<file path="config.mk">
export PLATFORM = asap7
export DESIGN_NAME = hazard_ctrl
export DESIGN_NICKNAME = d
export VERILOG_FILES = /design/src/rtl/hazard_ctrl.sv
export SDC_FILE = /design/constraint.sdc
export NUM_CORES = 1
export LEC_CHECK = 0
export ABC_AREA = 1
export BUFFER_PORTS_ARGS = -buffer_cell BUFx2_ASAP7_75t_R
export CORE_UTILIZATION = 62
export CORNER = TC
export DETAILED_ROUTE_END_ITERATION = 12
export PLACE_DENSITY = 0.88
export REMOVE_ABC_BUFFERS = 1
export SLEW_MARGIN = 20
export SYNTH_ARGS = -nofsm -noshare
export SYNTH_HDL_FRONTEND = slang
export SYNTH_SLANG_ARGS = --single-unit
</file>
<file path="constraint.sdc">
# times in ps, capacitances in fF
create_clock -name clk -period 550 [get_ports clk]
set_input_delay 55 -clock clk [delete_from_list [all_inputs] [get_ports clk]]
set_output_delay 55 -clock clk [all_outputs]
set_load 2 [all_outputs]
</file>
<file path="src/rtl/hazard_ctrl.sv">
// -----------------------------------------------------------------------------
// hazard_ctrl
// Pipeline hazard and sequencing controller for the 5-stage MIPS core.
// Decodes load-use hazards, taken-branch flushes and data-memory wait states
// into write-enable / flush / bubble controls for the PC and the IF/ID, ID/EX
// and EX/MEM pipeline registers, and keeps saturating performance counters.
//
// Ports
//   clk, rst                 rising-edge clock, asynchronous active-low reset
//   idex_memrd, idex_rt      load status / destination of the ID/EX instruction
//   ifid_rs, ifid_rt,
//   ifid_uses_rt             source operand fields of the IF/ID instruction
//   br_taken                 taken branch resolved in EX/MEM
//   dmem_req, dmem_rdy       data-memory access handshake of the MEM stage
//   pc_wr, ifid_wr           PC / IF/ID load enables          (combinational)
//   ifid_flush, idex_bubble,
//   exmem_flush              NOP / zero-control injection       (combinational)
//   freeze                   all pipeline registers hold        (combinational)
//   mem_err                  sticky memory-timeout flag         (registered)
//   stall_cnt, flush_cnt     saturating load-use / flush counts (registered)
//   state                    0=RUN, 1=WAIT, 2=ERR               (registered)
// -----------------------------------------------------------------------------
module hazard_ctrl #(
    parameter int TIMEOUT = 16,
    parameter int CNT_W   = 16
) (
    input  logic             clk,
    input  logic             rst,
    input  logic             idex_memrd,
    input  logic [4:0]       idex_rt,
    input  logic [4:0]       ifid_rs,
    input  logic [4:0]       ifid_rt,
    input  logic             ifid_uses_rt,
    input  logic             br_taken,
    input  logic             dmem_req,
    input  logic             dmem_rdy,
    output logic             pc_wr,
    output logic             ifid_wr,
    output logic             ifid_flush,
    output logic             idex_bubble,
    output logic             exmem_flush,
    output logic             freeze,
    output logic             mem_err,
    output logic [CNT_W-1:0] stall_cnt,
    output logic [CNT_W-1:0] flush_cnt,
    output logic [1:0]       state
);

    typedef enum logic [1:0] {
        ST_RUN  = 2'd0,
        ST_WAIT = 2'd1,
        ST_ERR  = 2'd2
    } state_e;

    localparam int              WC_W   = $clog2(TIMEOUT + 1);
    localparam logic [WC_W-1:0] WC_ONE = WC_W'(1);
    localparam logic [WC_W-1:0] WC_MAX = WC_W'(TIMEOUT);

    // Saturating increment: sticks at all-ones instead of wrapping.
    function automatic logic [CNT_W-1:0] sat_inc(input logic [CNT_W-1:0] v);
        if (v == {CNT_W{1'b1}}) begin
            sat_inc = v;
        end else begin
            sat_inc = v + {{(CNT_W-1){1'b0}}, 1'b1};
        end
    endfunction

    state_e           state_q, state_d;
    logic [WC_W-1:0]  wait_cnt_q, wait_cnt_d;
    logic             mem_err_q, mem_err_d;
    logic [CNT_W-1:0] stall_cnt_q, stall_cnt_d;
    logic [CNT_W-1:0] flush_cnt_q, flush_cnt_d;

    logic lu_s;
    logic mw_s;
    logic frozen_s;
    logic branch_s;
    logic stall_s;

    // Hazard conditions decoded from the current pipeline operand fields.
    always_comb begin
        lu_s = idex_memrd && (idex_rt != 5'd0) &&
               ((idex_rt == ifid_rs) || (ifid_uses_rt && (idex_rt == ifid_rt)));
        mw_s = dmem_req && !dmem_rdy;
    end

    // FSM next state; also decides whether this cycle is a freeze cycle.
    // The RUN entry cycle of a wait already counts as freeze cycle 1, so
    // wait_cnt equals the number of freeze cycles completed before this one.
    always_comb begin
        state_d    = state_q;
        wait_cnt_d = wait_cnt_q;
        mem_err_d  = mem_err_q;
        frozen_s   = 1'b0;
        case (state_q)
            ST_RUN: begin
                if (mw_s) begin
                    state_d    = ST_WAIT;
                    wait_cnt_d = WC_ONE;
                    frozen_s   = 1'b1;
                end else begin
                    wait_cnt_d = wait_cnt_q;
                end
            end
            ST_WAIT: begin
                if (dmem_rdy) begin
                    // Access completes: pipeline moves this cycle.
                    state_d    = ST_RUN;
                    wait_cnt_d = {WC_W{1'b0}};
                end else begin
                    frozen_s = 1'b1;
                    if (wait_cnt_q == WC_MAX) begin
                        state_d   = ST_ERR;
                        mem_err_d = 1'b1;
                    end else begin
                        wait_cnt_d = wait_cnt_q + WC_ONE;
                    end
                end
            end
            ST_ERR: begin
                frozen_s = 1'b1;
            end
            default: begin
                // Unreachable encoding: fail safe into the error state.
                state_d   = ST_ERR;
                mem_err_d = 1'b1;
                frozen_s  = 1'b1;
            end
        endcase
    end

    // Pipeline control decode by priority: freeze > branch flush > load-use > normal.
    always_comb begin
        pc_wr       = 1'b0;
        ifid_wr     = 1'b0;
        ifid_flush  = 1'b0;
        idex_bubble = 1'b0;
        exmem_flush = 1'b0;
        freeze      = 1'b0;
        branch_s    = 1'b0;
        stall_s     = 1'b0;
        if (frozen_s) begin
            freeze = 1'b1;
        end else if (br_taken) begin
            // Load-use is irrelevant: the dependent instruction is flushed.
            branch_s    = 1'b1;
            pc_wr       = 1'b1;
            ifid_wr     = 1'b1;
            ifid_flush  = 1'b1;
            idex_bubble = 1'b1;
            exmem_flush = 1'b1;
        end else if (lu_s) begin
            stall_s     = 1'b1;
            idex_bubble = 1'b1;
        end else begin
            pc_wr   = 1'b1;
            ifid_wr = 1'b1;
        end
    end

    // Performance counter next values; only non-frozen cycles count.
    always_comb begin
        stall_cnt_d = stall_cnt_q;
        flush_cnt_d = flush_cnt_q;
        if (stall_s) begin
            stall_cnt_d = sat_inc(stall_cnt_q);
        end else begin
            stall_cnt_d = stall_cnt_q;
        end
        if (branch_s) begin
            flush_cnt_d = sat_inc(flush_cnt_q);
        end else begin
            flush_cnt_d = flush_cnt_q;
        end
    end

    // State, wait counter, error flag and counters; async reset returns to RUN.
    always_ff @(posedge clk or negedge rst) begin
        if (!rst) begin
            state_q     <= ST_RUN;
            wait_cnt_q  <= {WC_W{1'b0}};
            mem_err_q   <= 1'b0;
            stall_cnt_q <= {CNT_W{1'b0}};
            flush_cnt_q <= {CNT_W{1'b0}};
        end else begin
            state_q     <= state_d;
            wait_cnt_q  <= wait_cnt_d;
            mem_err_q   <= mem_err_d;
            stall_cnt_q <= stall_cnt_d;
            flush_cnt_q <= flush_cnt_d;
        end
    end

    assign mem_err   = mem_err_q;
    assign stall_cnt = stall_cnt_q;
    assign flush_cnt = flush_cnt_q;
    assign state     = state_q;

endmodule

</file>
# Yosys cells after proc, flatten, opt, wreduce, memory -nomap -nowiden
# Index checks and enable logic that the tools add are counted.
# classes
eq_ne	12
n_reduce_logical	15
addsub	3
bitwise	4
mux	25
# ops
cell	count
16-bit by 1-bit adder with 16-bit output (second input constant)	2
16-bit == test (second input constant)	2
1-bit two-way mux	15
5-bit two-way mux	3
5-bit == test	2
5-bit case mux with 2 select lines	1
3-bit AND reduction	3
2-bit two-way mux	3
2-bit != test (second input constant)	3
3-bit != test (second input constant)	2
2-bit case mux with 3 select lines	1
5-bit by 1-bit adder with 5-bit output (second input constant)	1
5-bit == test (second input constant)	1
5-bit nonzero test	1
1-bit logical AND	4
1-bit NOT	4
1-bit case mux with 2 select lines	2
2-bit AND reduction	2
2-bit by 1-bit == test with 1-bit output (second input constant)	1
2-bit == test (second input constant)	1
2-bit logical NOT	1
2-bit nonzero test	1
2-bit OR reduction	1
1-bit logical NOT	1
1-bit logical OR	1
# totals
reg_bits	40
in_bits	22
word_cells	64

# Logic depth before layout (Yosys ltp)
# Gate-level depths: netlist (run 1).
# logic_depth
word_depth	8
depth_mapped	9

# Least setup slack after synthesis (run 1)
# No wires, ideal clock.
# synth_timing
path_kind	register to register
start	register stall_cnt_q[0] (netlist: stall_cnt[0])
end	register stall_cnt_q[11] (netlist: stall_cnt[11])
path_stages_with_launch	10
setup_slack_ps	245.4
t_arrival_ps	281.9
cell_sequence	DFFASRHQNx1 NOR2x2 NAND2x2 NOR2x2 NAND3x1 NOR2x1 AOI21x1 BUFx12f NAND3x1 NAND2x2
# synth_via
elab_chain_cells	3
elab_cells_between_ends	4
classes_between	add/sub: 1; eq/ne: 1; bitwise: 1; reduce/logical: 1
# synth_lines
element	line_no	source
start: declaration	71	logic [CNT_W-1:0] stall_cnt_q, stall_cnt_d;
start signal: assignment	183	stall_cnt_q <= {CNT_W{1'b0}};
start signal: assignment	189	stall_cnt_q <= stall_cnt_d;
parallel branches: the longest is 3 deep, another holds 16-bit by 1-bit adder with 16-bit output	--	
# Parallel ways; which one is timed is not known.
# A chain may end at the register's enable or synchronous reset.

# Final worst setup path (run 1)
# layout_timing
start	register state_q[0] (netlist: state[0])
end	output port ifid_wr
# layout_via
elab_chain_cells	3
elab_cells_between_ends	4
classes_between	eq/ne: 1; mux: 2; reduce/logical: 1
# layout_lines
element	line_no	source
start: declaration	68	state_e state_q, state_d;
start signal: assignment	186	state_q <= state_d;
2-bit by 1-bit == test with 1-bit output / 2-bit logical NOT (equally long branches)	95	case (state_q)
1-bit case mux with 2 select lines (*)	95	
1-bit two-way mux (*)	142	if (frozen_s) begin
end: declaration	38	output logic ifid_wr,
# Mark *: on every way between the ends. The rest lies on a longest branch, timed or not.

==> results of run 1 <==
-- through the flow --
stage	hold WS, ps	cell area, sq um	worst slack [ps]
6_report	24.1	52.7	169
5_1_grt	27.8	52.7	152
4_1_cts	26.9	52.4	164
3_5_place_dp	55.4	51.6	189
3_3_place_gp	56.4	51.6	198
2_1_floorplan	33.8	45.2	216
-- worst max path at each step --
stage                                  start                        end  slack, ps  cells past startpoint
finish                  state[0]$_DFFE_PN0P_                    ifid_wr        169                      4
global route            state[0]$_DFFE_PN0P_                    ifid_wr        152                      4
CTS                     state[0]$_DFFE_PN0P_                    ifid_wr        164                      4
detailed placement  stall_cnt[0]$_DFFE_PN0P_  stall_cnt[10]$_DFFE_PN0P_        189                      8
global placement    stall_cnt[0]$_DFFE_PN0P_  stall_cnt[10]$_DFFE_PN0P_        198                      8
floorplan           stall_cnt[0]$_DFFE_PN0P_  stall_cnt[10]$_DFFE_PN0P_        216                      8
-- final cells by class --
cell class	instances	area, sq um
clock buffer	7	0.773
sequential	40	15.2
clock inverter	1	0.102
tie	40	1.75
fill	356	17.8
timing repair buffer	64	4.81
tap	62	1.81
multi-input combinational	216	25.7
inverter	58	2.60
-- critical path, stage by stage, from the launching register on --
cell         delay, ps
DFFASRHQNx1         86
OA21x2              35
AND3x1              85
AO21x1              39
BUFx2               24
-- sequential cells by signal, summed over array words and instances (netlist names) --
name        flops
flush_cnt      16
stall_cnt      16
mem_err         1
state           2
wait_cnt_q      5
-- routing by layer --
| metal | vias up | wire length (microns) | GRT usage [%] |
|---|---|---|---|
| M7 | - | 0 | 0 |
| M6 | 0 | 0 | 0 |
| M5 | 0 | 29 | 2.91 |
| M4 | 32 | 81 | 3.49 |
| M3 | 177 | 377 | 17.9 |
| M2 | 1564 | 248 | 17.7 |
| M1 | 1159 | - | - |
-- power by group through the flow --
stage                     registers, W  clock network, W   logic (W)
after floorplan              0.0000593                 0  0.00000909
after global placement       0.0000593                 0   0.0000144
after global routing         0.0000570         0.0000593   0.0000154
after detailed placement     0.0000593                 0   0.0000146
after CTS                    0.0000570         0.0000567   0.0000146
final                        0.0000570         0.0000564   0.0000146
-- cell families after synthesis --
group / after synthesis
AND/OR/NAND/NOR: 133
buffers and inverters: 67
AO/OA/AOI/OAI: 52
flip-flops: 40
XOR/XNOR: 31
other: 1
-- synthesized netlist by cell type, drive strengths merged --
master,count
OR4,2
TIEHI,1
AOI22,1
AOI211,1
XNOR2,8
XOR2,23
DFFASRHQN,40
AND2,12
AOI21,14
OA21,3
OR3,2
BUF,9
OAI21,24
AND4,2
NAND3,20
NOR2,36
INV,58
AND3,8
AO21,8
AO22,1
NAND2,46
NOR3,5
==> results.md, run 1 <==
* Detailed-route DRC error count at 0
* Wire per inst at 1.51 microns
* RSZ-0062 raised after global routing: false
* R2R depth at 7
* Cts bufs inserted at 5
* Leak at 43.8 nW
* Adder-cell share of the synthesized area at 0%
* Setup Crit Path Kind: reg -> out
* First-pass GRT wire length at 1240 microns
* Clk_skew at 6.40 ps
* # resized after CTS at 0
* Maximum vdd ir drop at 1.13 mV
* Final period util at 69.3%
* Leading cell type in the layout, fill and taps excluded: BUFx2
* Routed vias at 2932
* Layout Utilization at 74.8%
* Yosys cell types at 32
* Post-synthesis xor/xnor area fraction at 11.1%
* Final #Nets at 447
* Outcome: completed
* Mapped Cells at 324
* Iter 0 DRT Violations at 19
* GRT Residual Overflow at 0
* Initial Util at 63.6%
* Fmax at 2620 MHz
* Detail Route Antenna Nets at 0
* Die Y at 10.5 microns
* Total Power at 0.000128 W
* Internal power at 0.0000884 W
* Number of setup buffers added after CTS at 0
* Setup TNS at 0 ps
* DP HPWL at 587 microns
* Drt pass-1 iters at 2
* # clock sinks at 40
* Slew HR at 42.4%
* CP Launch Type: register
* Fin cells at 488
* H-tree depth at 2
* GRT Overall Usage at 8.60%
* CP max FO at 20
* Slew Viols, Final at 0
* Endpoints failing setup at 0
* Data required, critical path at 495 ps
* Dominant cells by area after synthesis: DFFASRHQNx1, XOR2x2, NAND2x1, NOR2x1, NAND3x1
* Sequential power share at 44.6%
* Die area at 110 sq um
* Synth Register Bits at 40
* Crit end category: output port
* Share of the synthesized area in the top cell type at 33.8%
* Area leader, netlist: DFFASRHQNx1
* Most frequent cells in the layout: BUFx2, INVx1, DFFASRHQNx1, TIEHIx1, NAND2x1
* Clock transition at path regs at 43 ps
* Core region area at 70.5 sq um
* R2R Path End: stall_cnt[6]$_DFFE_PN0P_
* Net Sw Frac at 30.9%
* I/O Buffers at 62
* Reg2reg start: stall_cnt[0]$_DFFE_PN0P_
* Minimum clock period at 381 ps
* Post-synthesis compound-gate area fraction at 13.1%
* Row cnt at 31
* Inst Count DP at 478
* Largest family of logic cells by synthesized area: simple AND/OR/NAND/NOR gates
* CP arrival at 326 ps
* Syn Area/Cell at 0.138 sq um
* Sw Pwr at 0.0000395 W
* Share of cells above drive strength 1 at 32.9%
* Synth warnings at 1
* # IOs at 63
* Flop2flop setup slack at 201 ps
* Hold Crit Class: in -> async
* TritonCTS clock tree: built
* Comb pwr share at 11.4%
* Area Growth Syn to Fin at 17.6%
* Seq/Total Area, Yosys at 33.8%
* Final GP Congestion at 0.531
* Largest net degree at the start of global routing at 41
* Clock root cell: BUFx2
* Synth Cell Area at 44.8 sq um
* Simple-Gate Fraction of Synth Area at 33.1%
* Clk buf depth at 2
* Pwr Density at 2430 nW/um^2
* Vias in the first global route at 2870
* Antenna diodes at 0
* Worst skew pair latency at 57 ps
* Chip width at 10.5 microns
* Worst slew pin tran at 184 ps
* Clk network pwr share at 44.1%
* Post-CTS Hold Fix Bufs at 0
* Max Cap Violations at 0
* Avg Vias per Cell at 6.01
* Final wirelength at 737 microns
* Hold Vio Cnt, Final at 0
Note: power is estimated with default switching activity, not from simulation.
==> run 2: changes to the inputs <==
--- a/config.mk
+++ b/config.mk
@@ -7,10 +7,10 @@
 export LEC_CHECK = 0
 export ABC_AREA = 1
 export BUFFER_PORTS_ARGS = -buffer_cell BUFx2_ASAP7_75t_R
-export CORE_UTILIZATION = 62
+export CORE_UTILIZATION = 57
 export CORNER = TC
 export DETAILED_ROUTE_END_ITERATION = 12
-export PLACE_DENSITY = 0.88
+export PLACE_DENSITY = 0.82
 export REMOVE_ABC_BUFFERS = 1
 export SLEW_MARGIN = 20
 export SYNTH_ARGS = -nofsm -noshare
==> constraint.sdc (replaced) <==
# times in ps, capacitances in fF
create_clock -name clk -period 390 [get_ports clk]
set_input_delay 39 -clock clk [delete_from_list [all_inputs] [get_ports clk]]
set_output_delay 39 -clock clk [all_outputs]
set_load 2 [all_outputs]
==> results.md, run 2 (synthesis results as in run 1) <==
* Drt pass-1 iters at 2 (unchanged)
* First-pass GRT wire length at 1280 microns (was 1240 microns)
* Slew Viols, Final at 0 (unchanged)
* I/O Buffers at 62 (unchanged)
* Final #Nets at 451 (was 447)
* Slowest CP cell: DFFASRHQNx1 (unchanged)
* Minimum clock period at 348 ps
* # IOs at 63 (unchanged)
* Internal power at 0.000113 W (was 0.0000884 W)
* CP max FO at 11 (was 20)
* Worst Slack Setup Final at 42.5 ps (was 169 ps)
* Setup Crit Path Kind: reg -> out (unchanged)
* H-tree depth at 2 (unchanged)
* Worst slew pin tran at 186 ps (was 184 ps)
* DP HPWL at 611 microns (was 587 microns)
* Avg Vias per Cell at 6.00 (was 6.01)
* Layout Utilization at 69.7% (was 74.8%)
* Critical path cell sequence: OA21x2 -> AND3x1 -> BUFx3 -> BUFx2 (was OA21x2 -> AND3x1 -> AO21x1 -> BUFx2)
* Comb pwr share at 12.2% (was 11.4%)
* CP top delay family: flip-flops (unchanged)
* Worst skew pair latency at 56 ps (was 57 ps)
* Setup TNS at 0 ps (unchanged)
* Die area at 118 sq um (was 110 sq um)
* Cts bufs inserted at 5 (unchanged)
* Leak at 44.3 nW (was 43.8 nW)
* Largest net degree at the start of global routing at 41 (unchanged)
* Outcome: completed (unchanged)
* WHS at 10.0 ps (was 24.1 ps)
* Chip width at 10.9 microns (was 10.5 microns)
* Antenna diodes at 0 (unchanged)
* Max Cap Violations at 0 (unchanged)
* Net Sw Frac at 32.8% (was 30.9%)
* Sw Pwr at 0.0000551 W (was 0.0000395 W)
* Data required, critical path at 351 ps (was 495 ps)
* Number of setup buffers added after CTS at 0 (unchanged)
* GRT Overall Usage at 8.01% (was 8.60%)
* Core region area at 76.0 sq um (was 70.5 sq um)
* Maximum vdd ir drop at 1.63 mV (was 1.13 mV)
* Final wirelength at 740 microns (was 737 microns)
* Iter 0 DRT Violations at 31 (was 19)
* Routed vias at 2962 (was 2932)
* Hold Vio Cnt, Final at 0 (unchanged)
* CP max stage delay at 85 ps (was 86 ps)
* Hold Crit Class: in -> async (unchanged)
* # resized after CTS at 0 (unchanged)
* Final period util at 89.1%
* RSZ-0062 raised after global routing: false (unchanged)
* Sequential power share at 47.8% (was 44.6%)
* Clk_skew at 5.97 ps (was 6.40 ps)
* Clk network pwr share at 40.0% (was 44.1%)
* Clock root cell: BUFx2 (unchanged)
* CP Launch Type: register (unchanged)
* Most frequent cells in the layout: BUFx2, INVx1, DFFASRHQNx1, TIEHIx1, NAND2x1 (unchanged)
* Vias in the first global route at 2812 (was 2870)
* Pwr Density at 3180 nW/um^2 (was 2430 nW/um^2)
* Wire per inst at 1.50 microns (was 1.51 microns)
* Die Y at 10.9 microns (was 10.5 microns)
* Detail Route Antenna Nets at 0 (unchanged)
* Clk buf depth at 2 (unchanged)
* Share of cells above drive strength 1 at 33.5% (was 32.9%)
* Crit end category: output port (unchanged)
* Area Growth Syn to Fin at 18.2% (was 17.6%)
* Initial Util at 58.9% (was 63.6%)
* Detailed-route DRC error count at 0 (unchanged)
* Setup Slack @ Placement at 65.2 ps (was 189 ps)
* Leading cell type in the layout, fill and taps excluded: BUFx2 (unchanged)
* Slew HR at 41.8% (was 42.4%)
* Final GP Congestion at 0.537 (was 0.531)
* Row cnt at 32 (was 31)
* Endpoints failing setup at 0 (unchanged)
* Fmax at 2880 MHz
* # clock sinks at 40 (unchanged)
* Post-CTS Hold Fix Bufs at 0 (unchanged)
* Clock transition at path regs at 40 ps (was 43 ps)
* Worst Path Buf+Inv at 2 (was 1)
* # fillers at 418 (was 356)
* TritonCTS clock tree: built (unchanged)
* GRT Residual Overflow at 0 (unchanged)
* CP arrival at 309 ps (was 326 ps)
run 2: cell count changes in the layout (fill, tap and decap cells not counted):
cell,change
INVx3,+1
BUFx3,+4
BUFx8,+1
BUFx10,-2
run 2: stage by stage:
step	instance area, sq um	power (W)	instances
2_1_floorplan	45.2	0.0000965	354
3_3_place_gp	52.3	0.000104	486
3_5_place_dp	52.3	0.000104	486
4_1_cts	53.0	0.000170	494
5_1_grt	53.0	0.000174	494
6_report	53.0	0.000168	494
run 2: area by class of cell:
| cell class | count | area [sq um] | share of cell area [%] |
|---|---|---|---|
| tie | 40 | 1.75 | 3.30 |
| inverter | 58 | 2.60 | 4.90 |
| sequential | 40 | 15.2 | 28.6 |
| tap | 64 | 1.87 | 3.52 |
| clock inverter | 2 | 0.175 | 0.330 |
| clock buffer | 6 | 0.539 | 1.02 |
| timing repair buffer | 68 | 5.16 | 9.74 |
| multi-input combinational | 216 | 25.7 | 48.6 |
run 2: path summary, 6_finish.rpt:
path,start,end,slack (ps),cells after the start
setup / recovery,state[0]$_DFFE_PN0P_,exmem_flush,42,4
max in group asynchronous,rst,mem_err$_DFFE_PN0P_,339,1
hold reg to reg,mem_err$_DFFE_PN0P_,mem_err$_DFFE_PN0P_,54,1
hold / removal,rst,stall_cnt[1]$_DFFE_PN0P_,10,1
min in group clk,dmem_rdy,wait_cnt_q[0]$_DFFE_PN0P_,15,4
setup reg to reg,flush_cnt[2]$_DFFE_PN0P_,flush_cnt[13]$_DFFE_PN0P_,65,7
run 2: per-layer routing:
metal  wire length (microns)  vias up  GRT usage [%]
M1                         -     1167              -
M6                         0        0              0
M4                        72       33           3.14
M7                         0        -              0
M2                       278     1609           18.2
M3                       368      153           15.7
M5                        21        0           2.12
run 2: power by group through the flow:
stage	clock [W]	combinational [W]	sequential [W]
after floorplan	0	0.0000128	0.0000836
after global placement	0	0.0000204	0.0000837
after detailed placement	0	0.0000206	0.0000837
after CTS	0.0000685	0.0000206	0.0000804
after global routing	0.0000719	0.0000219	0.0000804
final	0.0000672	0.0000206	0.0000804
